**src/rtl/fifo_flag_status_reg.sv**
```systemverilog
// Registered FIFO status unit: pointer-derived occupancy, hysteretic almost flags,
// sticky error flags, peak watermark and runtime-programmable thresholds.
module fifo_flag_status_reg #(
    parameter int ADDR_W      = 3,
    parameter int A_FULL_DEF  = 6,
    parameter int A_EMPTY_DEF = 2,
    parameter int HALF_VAL    = 4,
    parameter int HYST        = 1
) (
    input  logic              clk,
    input  logic              reset_n,
    input  logic [ADDR_W:0]   wr_ptr,
    input  logic [ADDR_W:0]   rd_ptr,
    input  logic              wr_req,
    input  logic              rd_req,
    input  logic              cfg_load,
    input  logic [ADDR_W:0]   cfg_a_full,
    input  logic [ADDR_W:0]   cfg_a_empty,
    input  logic              clr_sticky,
    output logic [ADDR_W:0]   occupancy,
    output logic              f_full,
    output logic              f_empty,
    output logic              f_almost_full,
    output logic              f_almost_empty,
    output logic              f_half,
    output logic              f_healthy,
    output logic              f_overflow,
    output logic              f_underflow,
    output logic              f_ptr_err,
    output logic [ADDR_W:0]   peak_occ,
    output logic              cfg_err
);

    localparam int PW    = ADDR_W + 1;
    localparam int DEPTH = 1 << ADDR_W;

    localparam logic [PW-1:0] DEPTH_V = PW'(DEPTH);
    localparam logic [PW-1:0] HALF_V  = PW'(HALF_VAL);
    localparam logic [PW-1:0] HYST_V  = PW'(HYST);
    localparam logic [PW:0]   HYST_X  = (PW+1)'(HYST);

    logic [PW-1:0] occ_q, occ_d;
    logic [PW-1:0] peak_q, peak_d;
    logic [PW-1:0] thr_af_q, thr_af_d;
    logic [PW-1:0] thr_ae_q, thr_ae_d;
    logic          full_q, full_d;
    logic          empty_q, empty_d;
    logic          af_q, af_d;
    logic          ae_q, ae_d;
    logic          half_q, half_d;
    logic          healthy_q, healthy_d;
    logic          ovf_q, ovf_d;
    logic          unf_q, unf_d;
    logic          perr_q, perr_d;
    logic          cfg_err_q, cfg_err_d;

    logic [PW-1:0] diff;
    logic [PW-1:0] af_lo;
    logic [PW:0]   ae_sum;
    logic [PW-1:0] ae_hi;
    logic [PW-1:0] peak_base;
    logic          ptr_bad;
    logic          cfg_ok;

    always_comb begin
        // NOTE: every variable gets a value on every path (holds assigned up front) so no latch is inferred.
        diff    = wr_ptr - rd_ptr;
        ptr_bad = diff > DEPTH_V;
        occ_d   = ptr_bad ? occ_q : diff;

        full_d  = (occ_d == DEPTH_V);
        empty_d = (occ_d == '0);
        half_d  = (occ_d >= HALF_V);

        // Hysteresis band edges, clamped to the legal occupancy range.
        af_lo  = (thr_af_q > HYST_V) ? (thr_af_q - HYST_V) : '0;
        ae_sum = {1'b0, thr_ae_q} + HYST_X;
        ae_hi  = (ae_sum > {1'b0, DEPTH_V}) ? DEPTH_V : ae_sum[PW-1:0];

        af_d = af_q;
        if (occ_d >= thr_af_q)   af_d = 1'b1;
        else if (occ_d < af_lo)  af_d = 1'b0;

        ae_d = ae_q;
        if (occ_d <= thr_ae_q)   ae_d = 1'b1;
        else if (occ_d > ae_hi)  ae_d = 1'b0;

        healthy_d = ~(full_d | empty_d | af_d | ae_d | half_d);

        // A fresh set condition beats a simultaneous clear.
        ovf_d  = (wr_req & full_q & ~rd_req) | (ovf_q & ~clr_sticky);
        unf_d  = (rd_req & empty_q) | (unf_q & ~clr_sticky);
        perr_d = ptr_bad | (perr_q & ~clr_sticky);

        peak_base = clr_sticky ? occ_q : peak_q;
        peak_d    = (occ_d > peak_base) ? occ_d : peak_base;

        cfg_ok = (cfg_a_empty != '0) && (cfg_a_empty < cfg_a_full) && (cfg_a_full <= DEPTH_V);
        thr_af_d = thr_af_q;
        thr_ae_d = thr_ae_q;
        if (cfg_load && cfg_ok) begin
            thr_af_d = cfg_a_full;
            thr_ae_d = cfg_a_empty;
        end
        cfg_err_d = cfg_load & ~cfg_ok;
    end

    always_ff @(posedge clk or negedge reset_n) begin
        if (!reset_n) begin
            occ_q     <= '0;
            peak_q    <= '0;
            thr_af_q  <= PW'(A_FULL_DEF);
            thr_ae_q  <= PW'(A_EMPTY_DEF);
            full_q    <= 1'b0;
            empty_q   <= 1'b1;
            af_q      <= 1'b0;
            ae_q      <= 1'b1;
            half_q    <= 1'b0;
            healthy_q <= 1'b0;
            ovf_q     <= 1'b0;
            unf_q     <= 1'b0;
            perr_q    <= 1'b0;
            cfg_err_q <= 1'b0;
        end else begin
            // NOTE: non-blocking so every flop samples the pre-edge value of the others.
            occ_q     <= occ_d;
            peak_q    <= peak_d;
            thr_af_q  <= thr_af_d;
            thr_ae_q  <= thr_ae_d;
            full_q    <= full_d;
            empty_q   <= empty_d;
            af_q      <= af_d;
            ae_q      <= ae_d;
            half_q    <= half_d;
            healthy_q <= healthy_d;
            ovf_q     <= ovf_d;
            unf_q     <= unf_d;
            perr_q    <= perr_d;
            cfg_err_q <= cfg_err_d;
        end
    end

    assign occupancy      = occ_q;
    assign f_full         = full_q;
    assign f_empty        = empty_q;
    assign f_almost_full  = af_q;
    assign f_almost_empty = ae_q;
    assign f_half         = half_q;
    assign f_healthy      = healthy_q;
    assign f_overflow     = ovf_q;
    assign f_underflow    = unf_q;
    assign f_ptr_err      = perr_q;
    assign peak_occ       = peak_q;
    assign cfg_err        = cfg_err_q;

endmodule

```
**config.mk**
```make
export PLATFORM = asap7
export DESIGN_NAME = fifo_flag_status_reg
export DESIGN_NICKNAME = d
export VERILOG_FILES = /design/src/rtl/fifo_flag_status_reg.sv
export SDC_FILE = /design/constraint.sdc
export NUM_CORES = 1
export LEC_CHECK = 0
export CAP_MARGIN = 20
export CORE_ASPECT_RATIO = 1.25
export CORE_MARGIN = 2
export CORE_UTILIZATION = 55
export CORNER = WC
export CTS_CLUSTER_SIZE = 10
export DETAILED_ROUTE_END_ITERATION = 8
export DONT_BUFFER_PORTS = 1
export HOLD_SLACK_MARGIN = 15.0
export PLACE_DENSITY = 0.73
export SKIP_CTS_REPAIR_TIMING = 1
export SYNTH_ARGS = -nofsm -noshare
export SYNTH_HDL_FRONTEND = slang
export SYNTH_SLANG_ARGS = --single-unit
```
**constraint.sdc**
```tcl
# times in ps, capacitances in fF
create_clock -name clk -period 1650 [get_ports clk]
set_clock_uncertainty 5 [all_clocks]
set_input_delay 495 -clock clk [delete_from_list [all_inputs] [get_ports clk]]
set_output_delay 495 -clock clk [all_outputs]
set_load 3 [all_outputs]
```
# After elaboration in Yosys (flattened, before gate mapping)
# Cells that the tools add are included.
[totals]
memories = 0
reg_bits = 26
mem_bits_ro = 0
latchBits = 0
ramBits = 0
in_bits = 22
[op_classes]
eq_ne = 1
order_cmp = 11
div = 0
n_addsub = 3
shifts = 0
bitwise_logic = 18
multipliers = 0
muxes = 9
n_reduce_logical = 5
[ops]
columns = ["op", "count"]
rows = [
  ["$mux W4", 5],
  ["$gt A4 B4 Y1", 2],
  ["$lt A4 B4 Y1", 2],
  ["$and A1 B1 Y1", 7],
  ["$or A1 B1 Y1", 7],
  ["$add A4 B1 Y5 const B", 1],
  ["$gt A5 B4 Y1 const B", 1],
  ["$eq A4 B4 Y1 const B", 1],
  ["$ge A4 B3 Y1 const B", 1],
  ["$ge A4 B4 Y1", 1],
  ["$gt A4 B1 Y1 const B", 1],
  ["$gt A4 B4 Y1 const B", 1],
  ["$le A4 B4 Y1", 1],
  ["$le A4 B4 Y1 const B", 1],
  ["$logic_not A4 Y1", 1],
  ["$mux W1", 4],
  ["$not A1 Y1", 4],
  ["$reduce_bool A4 Y1", 1],
  ["$sub A4 B1 Y4 const B", 1],
  ["$sub A4 B4 Y4", 1],
  ["$logic_and A1 B1 Y1", 3],
]

# Logic depth before layout (Yosys ltp)
[logic_depth]
word_depth = 10
ltp_mapped = 13
mapped_depth_nobuf = 13

# Worst setup path after synthesis
# No wires, ideal clock.
[synth_path]
kind = "input port to flip-flop"
from = "input port wr_ptr[0]"
to = "register healthy_q (netlist: f_healthy)"
n_path_buf = 1
setup_slack_ps = 609.4
t_required_ps = 1609.1
path_stages = 13
arrival_ps = 999.6
setup_ps = 35.9
path_cell_list = "INVx1 NAND2x1 FAx1 XNOR2x2 XNOR2x2 OR2x2 AND2x2 OR2x2 BUFx3 OA211x2 AOI211x1 AO21x1 AND5x2"
[synth_via]
elab_chain_cells = 10
word_cells_on_any_way = 19
[synth_lines]
columns = ["element", "line", "rtl"]
rows = [
  ["from (decl)", "12", "input logic [ADDR_W:0] wr_ptr,"],
  ["$sub A4 B4 Y4 *", "67", "diff = wr_ptr - rd_ptr;"],
  ["$gt A4 B4 Y1", "68", "ptr_bad = diff > DEPTH_V;"],
  ["$mux W4 *", "69", "occ_d = ptr_bad ? occ_q : diff;"],
  ["$lt A4 B4 Y1", "82", "else if (occ_d < af_lo) af_d = 1'b0;"],
  ["$mux W1", "82", ""],
  ["$mux W1", "81", "if (occ_d >= thr_af_q) af_d = 1'b1;"],
  ["$or A1 B1 Y1 (2 in series)", "88", "healthy_d = ~(full_d | empty_d | af_d | ae_d | half_d);"],
  ["$or A1 B1 Y1 *", "88", ""],
  ["$not A1 Y1 *", "88", ""],
  ["named net healthy_d", "51", "logic healthy_q, healthy_d;"],
  ["to (signal assigned)", "135", "healthy_q <= healthy_d;"],
  ["to (decl)", "51", ""],
]
# The timed path passes the listed nets; every way through them passes the cells marked *.
# A chain may end at the register's enable or synchronous reset.

# Final worst setup path
[layout_path]
from = "input port wr_ptr[0]"
to = "register healthy_q (netlist: f_healthy)"
[layout_via]
elab_chain_cells = 10
word_cells_on_any_way = 19
[layout_lines]
columns = ["element", "line", "rtl"]
rows = [
  ["$sub A4 B4 Y4 *", "67", ""],
  ["$gt A4 B4 Y1", "68", ""],
  ["$mux W4 *", "69", ""],
  ["named net occ_d[3]", "42", "logic [PW-1:0] occ_q, occ_d;"],
  ["$lt A4 B4 Y1", "82", ""],
  ["$mux W1", "82", ""],
  ["$mux W1", "81", ""],
  ["$or A1 B1 Y1 (2 in series)", "88", ""],
  ["$or A1 B1 Y1 *", "88", ""],
  ["$not A1 Y1 *", "88", ""],
  ["named net healthy_d", "51", ""],
]
# Marks and branches as above.

==> parameters.txt <==
Parameter                              Value

GRT
  Global route total overflow ... 0
  Global-route wire length before repair ... 946 µm
  Overall global routing resource usage ... around 5.5%
  Pin count of the biggest net entering global routing ... 27
  Number of global-route vias before repair ... 1966

Setup path
  Critical-path cell list ... INVx1 > NAND2x1 > FAx1 > XNOR2x2 > XNOR2x2 > OR2x2 > AND2x2 > OR2x2 > INVx3 > OA222x2 > OA21x2 > AO21x1 > AND5x2
  Crit path capture ... f_healthy
  R2R cell count ... 8
  Max Fanout on Critical Path ... 11
  Class of the most critical setup path ... input pin to register
  Worst reg2reg path endpoint ... f_almost_full
  Register-to-register setup slack ... 1150 ps
  R2r startpoint ... occupancy[1]
  Data arrival, critical path ... 1041 ps
  Highest cell delay on the worst timing path ... 63 ps
  Master of the slowest instance on the critical path ... XNOR2x2
  Required @ worst endpoint ... 1697 ps
  Setup crit end kind ... register
  First element of the critical path ... wr_ptr[0]
  Startpoint type of the worst setup path ... input pin

Placement
  Half-perimeter wire length after detailed placement ... 487 µm
  Standard cell area after detailed placement ... ~32 µm²
  Port Buffer Count ... 0
  Routability congestion estimate from global placement ... 0.575

Finish
  Diode insertion count for antenna repair ... 0
  Number of filler cells placed in the layout ... 303
  Total number of nets in the final design ... 283
  Area of all placed cells without fillers ... 32.0 µm²
  Register cell area after layout ... 9.86 µm²
  Total area of multi-input combinational cells ... 17.0 µm²
  Fraction of layout instances using a drive strength above 1 ... 24.7%
  Post-synthesis to final-layout area growth ... 7.85%

STA
  Slew at the pin closest to its max-slew limit ... 175 ps
  Period minus WS final ... 995 ps
  Share of the clock period used by the worst path after layout ... 60.3%
  Maximum frequency from static timing analysis ... 1010 MHz
  Max-slew violation total from the final report ... 0
  Remaining max-slew budget at the tightest pin ... around 45%
  Summed negative setup slack over all endpoints ... 0 ps
  Final Hold Violating Endpoints ... 0
  Post-route worst hold slack ... 109 ps
  Unrepaired setup endpoints after global routing ... false
  Setup-failing EPs final ... 0

Die
  Die width ... 10.6 µm
  Die extent in y ... 12.2 µm
  Placement Rows ... 29
  Full die area ... 129 µm²
  Boundary pin count ... 40
  Initial Util ... between 50% and 60%
  Placeable core region ... 50.7 µm²

Logic synthesis
  Post-Syn Instances ... 238
  Number of synthesized register bits ... 26
  Number of synthesis warnings ... 1
  Cell area after synthesis ... 29.7 µm²
  Seq/Total Area, Yosys ... 33.2%
  Number of distinct library cell variants in the gate-level netlist after synthesis ... 42
  Mean cell area of the mapped netlist ... ~0.12 µm²
  Fraction of synthesis flops using an asynchronous set or reset pin ... 100%
  Dominant register cell in the synthesized netlist ... DFFASRHQNx1

Power
  Maximum resistive drop on vdd ... around 460 µV
  Leak ... 265 nW
  PD cells ... 2080 nW/µm²

Detailed routing
  Number of DRC violations after detailed-routing iteration 0 ... 42
  1st-pass router iterations ... 5
  Routed vias/inst ... 6.64
  Wirelength per Cell ... about 1.8 µm
  Residual DRC ... 0
  Sum of routed wire length over all layers ... 584 µm
  Number of antenna-violating nets in the routed design ... 0
  Via Count ... 2106

CTS
  Sinks on Clock Net ... 26
  Level count of the clock H-tree ... 1
  TritonCTS clock tree ... done
  Clock buffer count from CTS ... 3
  Worst-Skew Late Latency ... between 70 and 80 ps
  Root buffer cell ... BUFx2
  Clock slew at reported path FFs ... just over 70 ps
  Clock Tree Buf Depth ... 2

Hold path
  Worst Hold Class ... register to register
  Start point of the worst hold path ... thr_ae_q[3]

Run status
  Run status ... completed

Run
  Max capacitance violation total ... 0
worst max-delay path, delay by kind of cell:
family | cells | cell delay [ps]
simple gates | 5 | 220
xor+xnor | 2 | 114
buf+inv | 2 | 49
compound gates | 3 | 125
fa+ha+maj | 1 | 35
cell usage after synthesis, types with 6 or more instances:
| library cell | instances | area share (%) |
|---|---|---|
| NOR2x1 | 12 | 3.5 |
| INVx1 | 43 | 6.3 |
| AO221x1 | 6 | 2.9 |
| NAND2x1 | 18 | 5.3 |
| AO21x1 | 19 | 5.6 |
| OA21x2 | 16 | 5.5 |
| OA211x2 | 6 | 2.4 |
| AND2x2 | 8 | 2.4 |
| OR3x1 | 10 | 2.9 |
| OR2x2 | 8 | 2.4 |
| DFFASRHQNx1 | 26 | 33 |
| AND3x1 | 6 | 1.8 |
cells by family after synthesis:
logic type	Yosys count	synth area share, %
compound gates	68	26.0
buf+inv	54	9.52
flops	26	33.2
fa+ha+maj	3	1.57
simple gates	77	24.6
xor+xnor	9	4.96
other cells	1	0.147
layer usage:
metal | share of wire (%) | global-route usage, % | vias to the layer above | wire length [µm]
M1 | - | - | 822 | -
M2 | 34 | 10.7 | 1145 | 196
M3 | 50 | 11.6 | 124 | 292
M4 | 13 | 3.00 | 15 | 78
M5 | 2.9 | 1.56 | 0 | 17
M6 | 0 | 0 | 0 | 0
M7 | 0 | 0 | - | 0
area by class of cell:
cell class | instances | share of cell area, %
clock buffers | 3 | 0.682
flip-flops and latches | 26 | 30.8
inverters | 46 | 6.51
well taps | 58 | 5.28
clock inverters | 1 | 0.227
multi-input cells | 157 | 53.0
tie cells | 26 | 3.55
state kept, by name, indices dropped and copies added, names as in the netlist, 4 cells and up:
| signal | cells |
|---|---|
| thr_ae_q | 4 |
| thr_af_q | 4 |
| peak_occ | 4 |
| occupancy | 4 |
power by group:
part / switching (mW) / internal [mW] / total (mW) / leakage, nW
registers: 0.00354 / 0.0184 / 0.0220 / 60.8
logic: 0.0209 / 0.0175 / 0.0386 / 200
clock network: 0.00444 / 0.00170 / 0.00615 / 3.89
total: 0.0289 / 0.0376 / 0.0667 / 265
worst min-delay path by stage:
stage / to / slack, ps / cells after the start
3_5_place_dp: thr_ae_q[3] / 113 / 1
4_1_cts: thr_ae_q[3] / 110 / 1
5_1_grt: thr_ae_q[3] / 114 / 1
3_3_place_gp: thr_ae_q[3] / 112 / 1
2_1_floorplan: thr_ae_q[3] / 103 / 1
6_report: thr_ae_q[3] / 109 / 1
cell usage in the layout, fill, tap and decap left out, types with 2 or more instances in the layout:
master	synthesis	final
AND3x1	6	6
MAJx2	2	2
AO221x1	6	6
XNOR2x1	2	2
AND2x2	8	8
AND4x1	5	5
NAND2x1	18	18
XOR2x2	2	2
INVx3	2	3
AO22x1	5	5
AO21x1	19	19
OR3x1	10	10
NOR2x1	12	12
AOI21x1	4	4
DFFASRHQNx1	26	26
INVx1	43	43
OA211x2	6	6
OR4x1	3	3
OR2x2	8	8
NAND2x2	2	2
TIEHIx1	1	26
AO32x1	3	3
OAI21x1	2	2
OA21x2	16	16
BUFx2	5	3
XNOR2x2	5	5
stage by stage:
step	total power [mW]	std cells	setup slack (ps)	util, %
after floorplan	0.0578	263	609	-
after global placement	0.0610	313	578	62.6
after detailed placement	0.0611	313	569	62.6
after CTS	0.0671	317	659	63.2
after global routing	0.0695	317	647	63.2
final	0.0667	317	655	63.2
No activity file was read; power rests on OpenSTA's default activity.
